<file path="src/rtl/packet_rx.sv">
// Fixed-length frame receiver behind a byte UART: optional sync header, BYTES payload bytes,
// one checksum byte (XOR or additive), inter-byte timeout and error reporting.
module packet_rx #(
    parameter int unsigned BYTES     = 4,
    parameter bit          SYNC_EN   = 1'b1,
    parameter logic [7:0]  SYNC_BYTE = 8'hA5,
    parameter bit          CSUM_MODE = 1'b0,
    parameter int unsigned TIMEOUT   = 1000
) (
    input  logic               clk,
    input  logic               rst,
    input  logic [7:0]         rx_data,
    input  logic               rx_valid,
    output logic [BYTES*8-1:0] packet_data,
    output logic               packet_valid,
    output logic               packet_error,
    output logic               err_kind,
    output logic               busy,
    output logic [7:0]         err_count
);

    localparam int unsigned IW = (BYTES > 1) ? $clog2(BYTES) : 1;
    localparam int unsigned CW = (TIMEOUT > 1) ? $clog2(TIMEOUT) : 1;
    localparam logic [IW-1:0] LAST_IDX = IW'(BYTES - 1);
    localparam logic [CW-1:0] TO_LAST  = CW'((TIMEOUT == 0) ? 0 : TIMEOUT - 1);

    typedef enum logic [1:0] {StHunt, StPayload, StCheck} state_t;

    state_t             state;
    logic [IW-1:0]      idx;
    logic [7:0]         acc;
    logic [CW-1:0]      idle_cnt;
    logic [BYTES*8-1:0] shadow;

    function automatic state_t rst_state();
        if (SYNC_EN) return StHunt;
        return StPayload;
    endfunction

    function automatic logic [7:0] fold(input logic [7:0] a, input logic [7:0] b);
        if (CSUM_MODE) return a + b;
        return a ^ b;
    endfunction

    // busy doubles as "frame started": it gates the idle timer, so an unstarted
    // PAYLOAD (no header mode) never times out.
    always_ff @(posedge clk) begin
        if (rst) begin
            state        <= rst_state();
            idx          <= '0;
            acc          <= '0;
            idle_cnt     <= '0;
            shadow       <= '0;
            packet_data  <= '0;
            packet_valid <= 1'b0;
            packet_error <= 1'b0;
            err_kind     <= 1'b0;
            busy         <= 1'b0;
            err_count    <= '0;
        end else begin
            packet_valid <= 1'b0;
            packet_error <= 1'b0;
            if (rx_valid) begin
                idle_cnt <= '0;
                unique case (state)
                    StHunt: begin
                        if (rx_data == SYNC_BYTE) begin
                            state <= StPayload;
                            idx   <= '0;
                            acc   <= '0;
                            busy  <= 1'b1;
                        end
                    end
                    StPayload: begin
                        shadow[(BYTES - 1 - int'(idx)) * 8 +: 8] <= rx_data;
                        acc  <= fold(acc, rx_data);
                        busy <= 1'b1;
                        if (idx == LAST_IDX) state <= StCheck;
                        else idx <= idx + IW'(1);
                    end
                    default: begin
                        if (fold(acc, rx_data) == 8'h00) begin
                            packet_data  <= shadow;
                            packet_valid <= 1'b1;
                        end else begin
                            packet_error <= 1'b1;
                            err_kind     <= 1'b0;
                            if (err_count != 8'hFF) err_count <= err_count + 8'd1;
                        end
                        state <= rst_state();
                        idx   <= '0;
                        acc   <= '0;
                        busy  <= 1'b0;
                    end
                endcase
            end else if (TIMEOUT != 0 && busy) begin
                if (idle_cnt == TO_LAST) begin
                    packet_error <= 1'b1;
                    err_kind     <= 1'b1;
                    if (err_count != 8'hFF) err_count <= err_count + 8'd1;
                    state    <= rst_state();
                    idx      <= '0;
                    acc      <= '0;
                    idle_cnt <= '0;
                    busy     <= 1'b0;
                end else begin
                    idle_cnt <= idle_cnt + CW'(1);
                end
            end
        end
    end

endmodule
</file>
<file path="config.mk">
export PLATFORM = asap7
export DESIGN_NAME = packet_rx
export DESIGN_NICKNAME = d
export VERILOG_FILES = /design/src/rtl/packet_rx.sv
export SDC_FILE = /design/constraint.sdc
export NUM_CORES = 1
export LEC_CHECK = 0
export ABC_AREA = 1
export BUFFER_PORTS_ARGS = -buffer_cell BUFx3_ASAP7_75t_R
export CORE_MARGIN = 2.5
export CORE_UTILIZATION = 54
export CORNER = TC
export DETAILED_ROUTE_END_ITERATION = 6
export PLACE_DENSITY = 0.81
export SLEW_MARGIN = 20
export SYNTH_ARGS = -nofsm -noshare
export SYNTH_HDL_FRONTEND = slang
export SYNTH_SLANG_ARGS = --single-unit
</file>
<file path="constraint.sdc">
# times in ps, capacitances in fF
create_clock -name clk -period 260 [get_ports clk]
set_input_delay 26 -clock clk [delete_from_list [all_inputs] [get_ports clk]]
set_output_delay 26 -clock clk [all_outputs]
set_load 10 [all_outputs]
</file>
# Word-level counts from Yosys, hierarchy flattened
# Index checks and enable logic that the tools add are counted.
# classes
reduce_logical	13
n_shift	2
bitwise	3
eq_ne	10
n_addsub	5
muxes	39
# op_table
op	n
$mux W8	10
$neg A32 Y34	1
$shift A8 B34 Y32 const A	1
$shiftx A8 B34 Y32	1
$bwmux W32	1
$mux W2	8
$pmux W8 S2	1
$mux W1	15
$reduce_and A4 Y1	3
$add A10 B1 Y10 const B	1
$eq A10 B10 Y1 const B	1
$mux W10	1
$ne A3 B3 Y1 const B	3
$add A8 B1 Y8 const B	1
$eq A8 B8 Y1 const B	1
$logic_not A8 Y1	1
$ne A8 B8 Y1 const B	1
$pmux W2 S2	2
$xor A8 B8 Y8	1
$reduce_and A3 Y1	2
$ne A2 B2 Y1 const B	2
$reduce_bool A2 Y1	2
$reduce_or A2 Y1	2
$reduce_or A4 Y1	1
other kinds (8)	9
# totals
word_cells	83
out_inout_bits	44
reg_bits	98

# Longest topological paths before layout
# Gate-level depths: netlist (run 1).
# depth
depth_word	5
ltp_mapped	9
depth_no_buf	9

# Least setup slack after synthesis (run 1)
# No wires, ideal clock.
# synth_timing
kind	reg2reg
startpoint	register err_count[7]
endpoint	register err_count[0]
setup_ps	20.5
required_time_ps	239.5
synth_period_minus_slack_ps	269.1
stages_incl_launch_ff	6
arrival_time_ps	248.7
setup_slack_ps	-9.1
path_buffers	0
path_cell_list	DFFHQNx1 -> INVx1 -> NAND3x2 -> OAI21x1 -> AND2x2 -> NOR2x2
# synth_between
elab_chain_len	5
# synth_lines
element	line	rtl
start: declaration	19	output logic [7:0] err_count
start signal: assignment	88	if (err_count != 8'hFF) err_count <= err_count + 8'd1;
start signal: assignment	100	if (err_count != 8'hFF) err_count <= err_count + 8'd1;
$ne A8 B8 Y1 *	88, 100	
$mux W8 *	n/a	
$mux W8 (on tied branches) (2 in series)	n/a	
$mux W8 *	n/a	
# Mark *: on every way between the ends. The rest lies on a longest branch, timed or not. The select of a mux whose other input is x is not followed.
# A chain may end at the register's enable or synchronous reset.

# Worst setup path in the final report (run 1)
# layout_timing
startpoint	register acc[5]
endpoint	register packet_data[1]
# layout_between
elab_chain_len	3
# layout_lines
element	line	rtl
start: declaration	31	logic [7:0] acc;
start signal: assignment	76	acc <= fold(acc, rx_data);
$xor A8 B8 Y8	42	return a ^ b;
$logic_not A8 Y1	82	if (fold(acc, rx_data) == 8'h00) begin
$reduce_and A3 Y1 (no line)	n/a	
end signal: assignment	83	packet_data <= shadow;
end: declaration	14	output logic [BYTES*8-1:0] packet_data,
# Every way passes these cells.

==> metrics.md, run 1 <==
| Metric | Value |
|---|---|
| Slew margin rel. | 70.7% |
| Pre-antenna DRT Iters | 3 |
| Detailed Route Iter0 Violations | between 100 and 150 |
| Share of cells above drive strength 1 | approximately two fifths |
| Switching part of the total | approximately a quarter |
| Switching power | between 200 and 250 µW |
| TritonCTS Buffers | 9 |
| Int Pwr | 593 µW |
| Max Slew Vio Count | 0 |
| Yosys warnings | 1 |
| Grt ovf | 0 |
| Clock root cell | BUFx4 |
| Power density cells | 9950 mW/mm² |
| Worst-Margin Slew | approximately 94 ps |
| CP endpoint kind | flop |
| Die W | 16.4 µm |
| Setup crit end | packet_data[1] |
| Comb pwr share | approximately 8.4% |
| Commonest cells after routing, fill and taps aside | 98 x DFFHQNx1, 92 x INVx1, 79 x BUFx3 |
| Pleak | 0.0816 µW |
| Wl on M2 | 435 µm |
| Yosys cell types | 36 |
| VDD IR max | 3970 µV |
| Die Span Y | 16.4 µm |
| Max-cap viol count | 0 |
| Min Tclk post-route | approximately 250 ps |
| Commonest non-fill, non-tap cell in the layout | DFFHQNx1 |
| Placed wire-length estimate | approximately 910 µm |
| Register area share after synthesis | about two fifths |
| R2r endpoint | packet_data[1] |
| Setup TNS | 0 ps |
| Vias | about 4300 |
| Antenna cells | 0 |
| Largest net degree at the start of global routing | 37 |
| Initial Utilization | a little under three fifths |
| Worst skew pair latency | roughly 68 ps |
| Reg2reg start | acc[5] |
| CTS tree | done |
| Syn_nets | 543 |
| Die area | approximately 270 µm² |
| PostCTS Resize Cnt | 0 |
| Gate Count Post-Synth | around 530 |
| Routed wire length per instance | between 1.5 and 2 µm |
| Nets | 620 |
| I/O Pins | between 50 and 60 |
| Setup Viol. Count Final | 0 |
| Hold Vio Cnt, Final | 0 |
| Mean Syn Cell Area | around 0.13 µm² |
| Number of remaining DRC errors | 0 |
| Period utilisation layout | a little over nine tenths |
| Fin Clk Skew | around 4.6 ps |
| PortBufs | 54 |
| Setup crit start kind | flop |
| #FFs+latches synth | 98 |
| Gpl congestion | between 0.5 and 0.6 |
| Final Power | 799 µW |
| Peak Freq | a little under 4 GHz |
| Reg2reg setup slack | approximately 7.9 ps |
| Clk buf depth | 2 |
| H-tree depth reported by CTS | 3 |
| Final WL | between 1 and 1.5 mm |
| RSZ-0062 raised after global routing | false |
| Worst min path class | primary input to flop |
| Gr usage total | under 10% |
| Crit. Startpoint | acc[5] |
| Rows | 41 |
| Data required time of the critical path | 316 ps |
| Clock transition at the registers of the reported paths | 30 ps |
| Area grow syn2layout | 14.2% |
| Area of the core | approximately 130 µm² |
| Clock sinks | a little under 100 |
| Detail Route M4 WL | around 120 µm |
| Vias in the first global route | around 4100 |
| Crit Path Category | flop to flop |
| Cell Area, Synth | around 70 µm² |
| Clock power share | around a third |
| Worst Hold Margin | roughly 2.5 ps |
| First-pass GRT wire length | slightly below 2 mm |
| Vias per cell | roughly 6.2 |
| Status | finished clean |
| Seq pwr share | a little under three fifths |
| Reg2Reg Depth | 7 |
| Wire length on M3 | ~600 µm |
| Antenna Violating Nets Remaining | 0 |
| WP data arrival | 309 ps |
| Worst Path Max Fanout | 20 |
==> routing by layer <==
layer	part of all wire, %	GRT usage (%)	up-vias
M6	0	0	0
M7	0	0	-
M2	37	11.5	2282
M5	2.6	1.28	0
M1	-	-	1821
M4	10	2.88	40
M3	50	11.2	173
==> power by group through the flow <==
stage	registers [µW]	clock network (µW)	logic, µW
finish	452	280	67.1
CTS	452	282	66.3
global route	452	296	70.5
global placement	472	0	64.3
detailed placement	472	0	65.0
floorplan	471	0	54.3
==> state kept, by name (all words and copies together), names as in the netlist <==
name and flops:
packet_data 32, shadow 32, idle_cnt 10, acc 8
err_count 8, idx 2, state 2, busy 1
err_kind 1, packet_error 1, packet_valid 1
==> cell usage after synthesis <==
cell type | number | area [µm²]
DFFHQNx1 | 98 | 28.6
INVx1 | 93 | 4.07
NAND2x1 | 61 | 5.34
AOI21x1 | 53 | 6.18
OA21x2 | 34 | 3.47
OA211x2 | 33 | 3.85
NOR2x1 | 24 | 2.10
XOR2x2 | 15 | 2.41
NOR2x2 | 11 | 1.60
OAI21x1 | 11 | 1.28
NAND3x1 | 10 | 1.60
AND3x1 | 9 | 0.787
AO21x1 | 9 | 0.787
INVx2 | 9 | 0.525
AND2x2 | 8 | 0.700
BUFx2 | 8 | 0.583
BUFx3 | 7 | 0.612
NAND2x2 | 7 | 1.02
XNOR2x1 | 6 | 1.05
AND4x1 | 3 | 0.306
BUFx12f | 3 | 0.787
BUFx6f | 3 | 0.437
BUFx5 | 2 | 0.233
NOR3x1 | 2 | 0.321
XNOR2x2 | 2 | 0.321
AND2x4 | 1 | 0.146
AND3x4 | 1 | 0.204
AND4x2 | 1 | 0.117
BUFx4 | 1 | 0.102
BUFx4f | 1 | 0.117
INVx3 | 1 | 0.0729
INVx4 | 1 | 0.0875
NAND3x2 | 1 | 0.292
OR2x2 | 1 | 0.0875
OR3x1 | 1 | 0.0875
OR4x1 | 1 | 0.102
==> worst min path at each step <==
stage	from	end	slack [ps]	cells after the start
floorplan	rx_data[2]	acc[2]	49	3
global placement	err_count[7]	err_count[7]	56	1
detailed placement	err_count[7]	err_count[7]	59	1
CTS	rx_data[6]	acc[6]	0.5	4
global route	rx_data[3]	acc[3]	0.7	4
finish	rx_data[3]	acc[3]	3	4
==> worst max-delay path, cell delays in order (launching register included) <==
cell and delay, ps:
DFFHQNx1 69, XNOR2x1 35, NOR2x2 17, NAND2x2 16, NOR2x2 16, NAND2x2 21
BUFx6f 32, OA21x2 28
==> timing repair <==
| item | 4_1_cts | 5_1_grt |
|---|---|---|
| endpoints found under the setup margin | 5 | 7 |
| setup buffers | 2 | 4 |
| hold buffers | 4 | 2 |
| cloned | 0 | 0 |
| pin swaps | 0 | 2 |
| hold endpoints to repair | 7 | 2 |
==> final cells by class <==
class,count,area [µm²]
fillers,647,45.2
multi-input cells,305,34.2
flip-flops and latches,98,28.6
repair buffers,91,8.22
inverters,104,4.78
well taps,82,2.39
clock buffers,11,1.47
clock inverters,5,0.714
==> stage by stage <==
step           area (µm²)  setup WS (ps)  utilization (%)  cells
2_1_floorplan        70.4          0.448                -    532
6_report             80.3           7.85             64.0    696
5_1_grt              80.3          0.825             64.0    696
3_5_place_dp         77.2         -0.311             61.5    668
3_3_place_gp         77.2           3.41             61.5    668
4_1_cts              79.8           1.10             63.6    690
==> cells by family after synthesis <==
group / count (synthesis) / synth area share, %
AND/OR/NAND/NOR: 142 / 21.1
flip-flops: 98 / 40.6
AO/OA/AOI/OAI: 140 / 22.1
XOR/XNOR: 23 / 5.37
buffers and inverters: 129 / 10.8
Power figures use the tool's default switching activity.
==> run 2: changes to the inputs <==
CORE_UTILIZATION = 59   (was 54)
PLACE_DENSITY = 0.84   (was 0.81)
clock period = 245 ps   (was 260 ps; I/O delays follow)
==> metrics.md, run 2 (synthesized netlist as in run 1, its figures left out) <==
| Metric | Value |
|---|---|
| PortBufs | 54 (unchanged) |
| TritonCTS Buffers | 9 (unchanged) |
| Worst Path Max Fanout | 20 (unchanged) |
| Grt ovf | 0 (unchanged) |
| Slew margin rel. | 54.2% (-16 points) |
| Status | finished, violations left |
| Min Tclk post-route | 253 ps (+1.02 ps) |
| WP data arrival | 307 ps (about the same) |
| Multi-input combinational cell area | 34.5 µm² (+0.94%) |
| Setup TNS | -177 ps (-177 ps) |
| Pre-antenna DRT Iters | 2 (-1) |
| Nets | 646 (+4.2%) |
| Commonest cells after routing, fill and taps aside | 105 x BUFx3, 98 x DFFHQNx1, 92 x INVx1 |
| Final worst slack | -8.17 ps (-16.0 ps) |
| CP endpoint kind | flop |
| Final WL | 1.23 mm (+4.7%) |
| I/O Pins | 55 (unchanged) |
| H-tree depth reported by CTS | 3 (unchanged) |
| Antenna cells | 0 (unchanged) |
| Number of remaining DRC errors | 0 (unchanged) |
| Violated checks | negative setup slack |
| Setup Viol. Count Final | 40 (+40) |
| Rows | 39 (-4.9%) |
| Clock transition at the registers of the reported paths | 28 ps (-2 ps) |
| Vias per cell | 6.35 (+2.4%) |
| Share of cells above drive strength 1 | 40.9% (+2.8 points) |
| Period utilisation layout | 103% (+6.4 points) |
| Placed wire-length estimate | 932 µm (+2.6%) |
| Max-cap viol count | 0 (unchanged) |
| Worst skew pair latency | 66 ps (-2 ps) |
| Commonest non-fill, non-tap cell in the layout | BUFx3 |
| Gr usage total | 5.89% (+0.39 points) |
| Data required time of the critical path | 299 ps (-17 ps) |
| Gpl congestion | 0.539 (-1.6%) |
| Clock sinks | 98 (unchanged) |
| Vias | 4558 (+5.6%) |
| Clock root cell | BUFx4 |
| Largest net degree at the start of global routing | 51 (+38%) |
| VDD IR max | 5500 µV (+39%) |
| Post-DP Area | 78.8 µm² (+2.1%) |
| Area grow syn2layout | 17.8% |
| Final Cell Area | 82.9 µm² (+3.2%) |
| Crit Path Category | flop to flop |
| Die area | 253 µm² (-5.9%) |
| Top Registers | packet_data: 32 flops, shadow: 32 flops, idle_cnt: 10 flops |
| Pleak | 0.0873 µW (+7.0%) |
| Worst min path class | primary input to flop |
| Final Power | 855 µW (+7.0%) |
| Peak Freq | 3.95 GHz (-0.40%) |
| Routed wire length per instance | 1.71 µm (+1.5%) |
| Die W | 15.9 µm (-3.0%) |
| Vias in the first global route | 4195 (+1.4%) |
| First-pass GRT wire length | 1.97 mm (+1.9%) |
| Power density cells | 10300 mW/mm² (+3.7%) |
| Area of the core | 114 µm² (-9.0%) |
| Detailed Route Iter0 Violations | 101 (-23%) |
| Hold Vio Cnt, Final | 0 (unchanged) |
| Max Slew Vio Count | 0 (unchanged) |
| Antenna Violating Nets Remaining | 0 (unchanged) |
| Filler cell count | 556 (-14%) |
| Initial Utilization | 61.6% (+5.5 points) |
| Clk buf depth | 2 (unchanged) |
| Die Span Y | 15.9 µm (-3.0%) |
| Worst-Margin Slew | 146 ps (+52.7 ps) |
| RSZ-0062 raised after global routing | true |
| Reg area | 28.6 µm² (unchanged) |
| Fin Clk Skew | 4.86 ps (+0.215 ps) |
| Setup crit start kind | flop |
| CTS tree | done |
run 2: cell count changes in the layout (fill, tap and decap cells not counted), sizes merged:
| cell | delta |
|---|---|
| INV | -2 |
| BUF | +28 |
| NOR2 | +1 |
| CKINVDC | -1 |
run 2: layout make-up:
type,instances,share of cell area [%]
clock inverters,2,0.229
well taps,78,2.74
clock buffers,14,2.15
multi-input cells,306,41.6
inverters,104,5.79
flip-flops and latches,98,34.5
repair buffers,116,13.0
run 2: metal layers:
metal	vias to the layer above	global-route usage [%]	wire length [µm]
M7	-	0	0
M6	0	0	0
M5	0	1.86	42
M4	39	1.96	129
M3	223	11.9	607
M2	2422	12.9	448
M1	1874	-	-
run 2: per-stage QoR:
step	cells	utilization [%]	hold slack (ps)	setup slack, ps
floorplan	532	-	47.0	-13.7
global placement	682	68.9	56.4	0.651
detailed placement	682	68.9	57.4	-4.32
CTS	708	71.5	12.3	-3.74
global route	718	72.5	11.7	-18.1
finish	718	72.5	14.7	-8.17
run 2: worst max-delay path: stages (launching register included):
cell and delay (ps):
DFFHQNx1 60, XNOR2x2 43, NOR2x2 14, NAND2x2 11, NOR2x2 14, NAND2x2 23
BUFx12f 31, AOI21x1 15, OA21x2 25
run 2: where the power goes:
part / switching [µW] / internal, µW / leakage [µW]
sequential: 3.23 / 477 / 0.0215
clock: 156 / 140 / 0.00253
combinational: 47.0 / 31.7 / 0.0633
total: 206 / 649 / 0.0873
run 2: final timing paths:
| check | cells after the start | slack (ps) | startpoint | end |
|---|---|---|---|---|
| worst min register to register | 1 | 58 | err_count[7] | err_count[7] |
| worst max register to register | 8 | -8 | acc[7] | packet_data[20] |
| worst min-delay path | 5 | 15 | rx_data[0] | acc[0] |
| worst max-delay path | 8 | -8 | acc[7] | packet_data[20] |
run 2: timing repair:
action | CTS | global route
gates cloned | 2 | 4
setup buffers | 7 | 6
hold endpoints to repair | 3 | 0
hold buffers | 1 | 0
pin swaps | 18 | 16
setup endpoints to repair | 30 | 50
resized for setup | 4 | 7
==> run 3: changes to the inputs <==
--- a/config.mk
+++ b/config.mk
@@ -11,4 +11,5 @@
 export CORE_UTILIZATION = 59
 export CORNER = TC
+export CTS_CLUSTER_SIZE = 25
 export DETAILED_ROUTE_END_ITERATION = 6
 export PLACE_DENSITY = 0.84
==> constraint.sdc (replaced) <==
# times in ps, capacitances in fF
create_clock -name clk -period 245 [get_ports clk]
set_input_delay 24.5 -clock clk [delete_from_list [all_inputs] [get_ports clk]]
set_output_delay 24.5 -clock clk [all_outputs]
set_load 0.5 [all_outputs]
==> metrics.md, run 3 (synthesized netlist as in run 1, its figures left out) <==
| Metric | Value |
|---|---|
| Setup crit start kind | flop |
| RSZ-0062 raised after global routing | true |
| Vias in the first global route | 4268 (+1.7%) |
| Max-cap viol count | 0 (unchanged) |
| Gr usage total | 5.98% (+0.086 points) |
| Data required time of the critical path | 300 ps (about the same) |
| Violated checks | negative setup slack |
| Reg2Reg Depth | 8 (unchanged) |
| Die W | 15.9 µm (unchanged) |
| TritonCTS Buffers | 9 (unchanged) |
| Clock root cell | BUFx4 |
| Largest net degree at the start of global routing | 32 (-37%) |
| Hold Vio Cnt, Final | 0 (unchanged) |
| Share of cells above drive strength 1 | 40.4% (-0.50 points) |
| H-tree depth reported by CTS | 3 (unchanged) |
| Fin Clk Skew | 4.17 ps (-0.693 ps) |
| Clk buf depth | 2 (unchanged) |
| Worst Path Max Fanout | 17 (-15%) |
| Clock power share | 32.2% (-2.5 points) |
| Final WL | 1.23 mm (about the same) |
| Worst min path class | primary input to flop |
| Grt ovf | 0 (unchanged) |
| Power density cells | 9950 mW/mm² (-3.5%) |
| Clock sinks | 98 (unchanged) |
| Multi-input combinational cell area | 34.5 µm² (about the same) |
| Rows | 39 (unchanged) |
| Comb pwr share | 9.1% (about the same) |
| Commonest non-fill, non-tap cell in the layout | DFFHQNx1 |
| Die area | 253 µm² (unchanged) |
| Die Span Y | 15.9 µm (unchanged) |
| Switching power | 213 µW (+3.4%) |
| Peak Freq | 3.95 GHz (about the same) |
| Reg area | 28.6 µm² (unchanged) |
| PortBufs | 54 (unchanged) |
| Crit Path Category | flop to flop |
| Slew margin rel. | 73.1% (+19 points) |
| Number of remaining DRC errors | 0 (unchanged) |
| Worst skew pair latency | 66 ps (about the same) |
| Filler cell count | 583 (+4.9%) |
| CTS tree | done |
| Period utilisation layout | 103% (about the same) |
| WP data arrival | 308 ps (about the same) |
| Placed cell count | 679 (-0.44%) |
| Area of the core | 114 µm² (unchanged) |
| Seq pwr share | 58.7% (+2.6 points) |
| Max Slew Vio Count | 0 (unchanged) |
| Int Pwr | 604 µW (-6.9%) |
| Placed wire-length estimate | 947 µm (+1.6%) |
| Pleak | 0.0853 µW (-2.3%) |
| First-pass GRT wire length | 2.01 mm (+1.9%) |
| CP endpoint kind | flop |
| Initial Utilization | 61.6% (unchanged) |
| Gpl congestion | 0.531 (-1.5%) |
| Top Registers | packet_data: 32 flops, shadow: 32 flops, idle_cnt: 10 flops |
| Clock transition at the registers of the reported paths | 29 ps (about the same) |
| Switching part of the total | 26.1% (+2.0 points) |
| Pre-CTS setup slack | -9.18 ps (-4.85 ps) |
| Status | finished, violations left |
| Worst Hold Margin | 1.50 ps (-13.1 ps) |
| Setup Viol. Count Final | 35 (-13%) |
| Detailed Route Iter0 Violations | 112 (+11%) |
| Antenna cells | 0 (unchanged) |
| Antenna Violating Nets Remaining | 0 (unchanged) |
| Final non-filler cell total | 711 (-0.97%) |
| Area grow syn2layout | 16.7% |
| Hold depth | 4 (-1) |
| Vias | 4491 (-1.5%) |
| Worst-Margin Slew | 86.1 ps (-60.4 ps) |
| Routed wire length per instance | 1.73 µm (+1.1%) |
| I/O Pins | 55 (unchanged) |
| Vias per cell | 6.32 (-0.50%) |
| Commonest cells after routing, fill and taps aside | 98 x DFFHQNx1, 97 x BUFx3, 91 x INVx1 |
| Nets | 639 (-1.1%) |
| Min Tclk post-route | 253 ps (-0.198 ps) |
| Final worst slack | -7.97 ps (+0.198 ps) |
| VDD IR max | 5380 µV (-2.2%) |
| Pre-antenna DRT Iters | 3 (+1) |
## run 3: final cells by class
type	count	area share [%]
repair buffers	109	12.3
clock inverters	5	0.781
clock buffers	11	1.46
inverters	104	5.82
multi-input cells	306	42.0
well taps	78	2.77
flip-flops and latches	98	34.8
## run 3: power groups by stage
stage / logic (µW) / clock network [µW] / registers [µW]
2_1_floorplan: 56.3 / 0 / 500
3_3_place_gp: 69.5 / 0 / 501
3_5_place_dp: 70.5 / 0 / 501
4_1_cts: 73.0 / 264 / 479
5_1_grt: 78.1 / 278 / 480
6_report: 74.6 / 263 / 479
## run 3: per-layer routing
layer | up-vias | GRT usage [%] | wire length, µm
M3 | 179 | 12.4 | 612
M4 | 37 | 1.94 | 100
M1 | 1856 | - | -
M7 | - | 0 | 0
M5 | 0 | 1.69 | 41
M6 | 0 | 0 | 0
M2 | 2419 | 13.0 | 474
## run 3: repair_timing
action	in CTS	in global routing
hold buffers	2	1
hold endpoints to repair	4	1
endpoints found under the setup margin	44	56
pin swaps	9	18
resized for setup	1	6
setup buffers	5	6
cloned	0	2
## run 3: worst paths after layout
check / from / end / slack [ps]
setup reg to reg: acc[7] / packet_data[24] / -8
hold / removal: rx_data[6] / acc[6] / 2
setup / recovery: acc[7] / packet_data[24] / -8
hold reg to reg: err_count[7] / err_count[7] / 54
## run 3: worst max-delay path: stages, from the launching register on
cell	delay, ps
DFFHQNx1	62
XNOR2x2	45
NOR2x2	14
NAND2x2	11
NOR2x2	15
NAND2x2	20
BUFx6f	31
AOI21x1	16
OA21x2	24
## run 3: through the flow
step	instance area, µm²	TNS [ps]	util, %	power (µW)
after global placement	78.5	-33.7	68.6	570
after detailed placement	78.5	-142	68.6	571
after floorplan	70.4	-34.0	-	556
final	82.1	-173	71.8	817
after CTS	81.1	-107	70.9	817
after global routing	82.1	-479	71.8	835
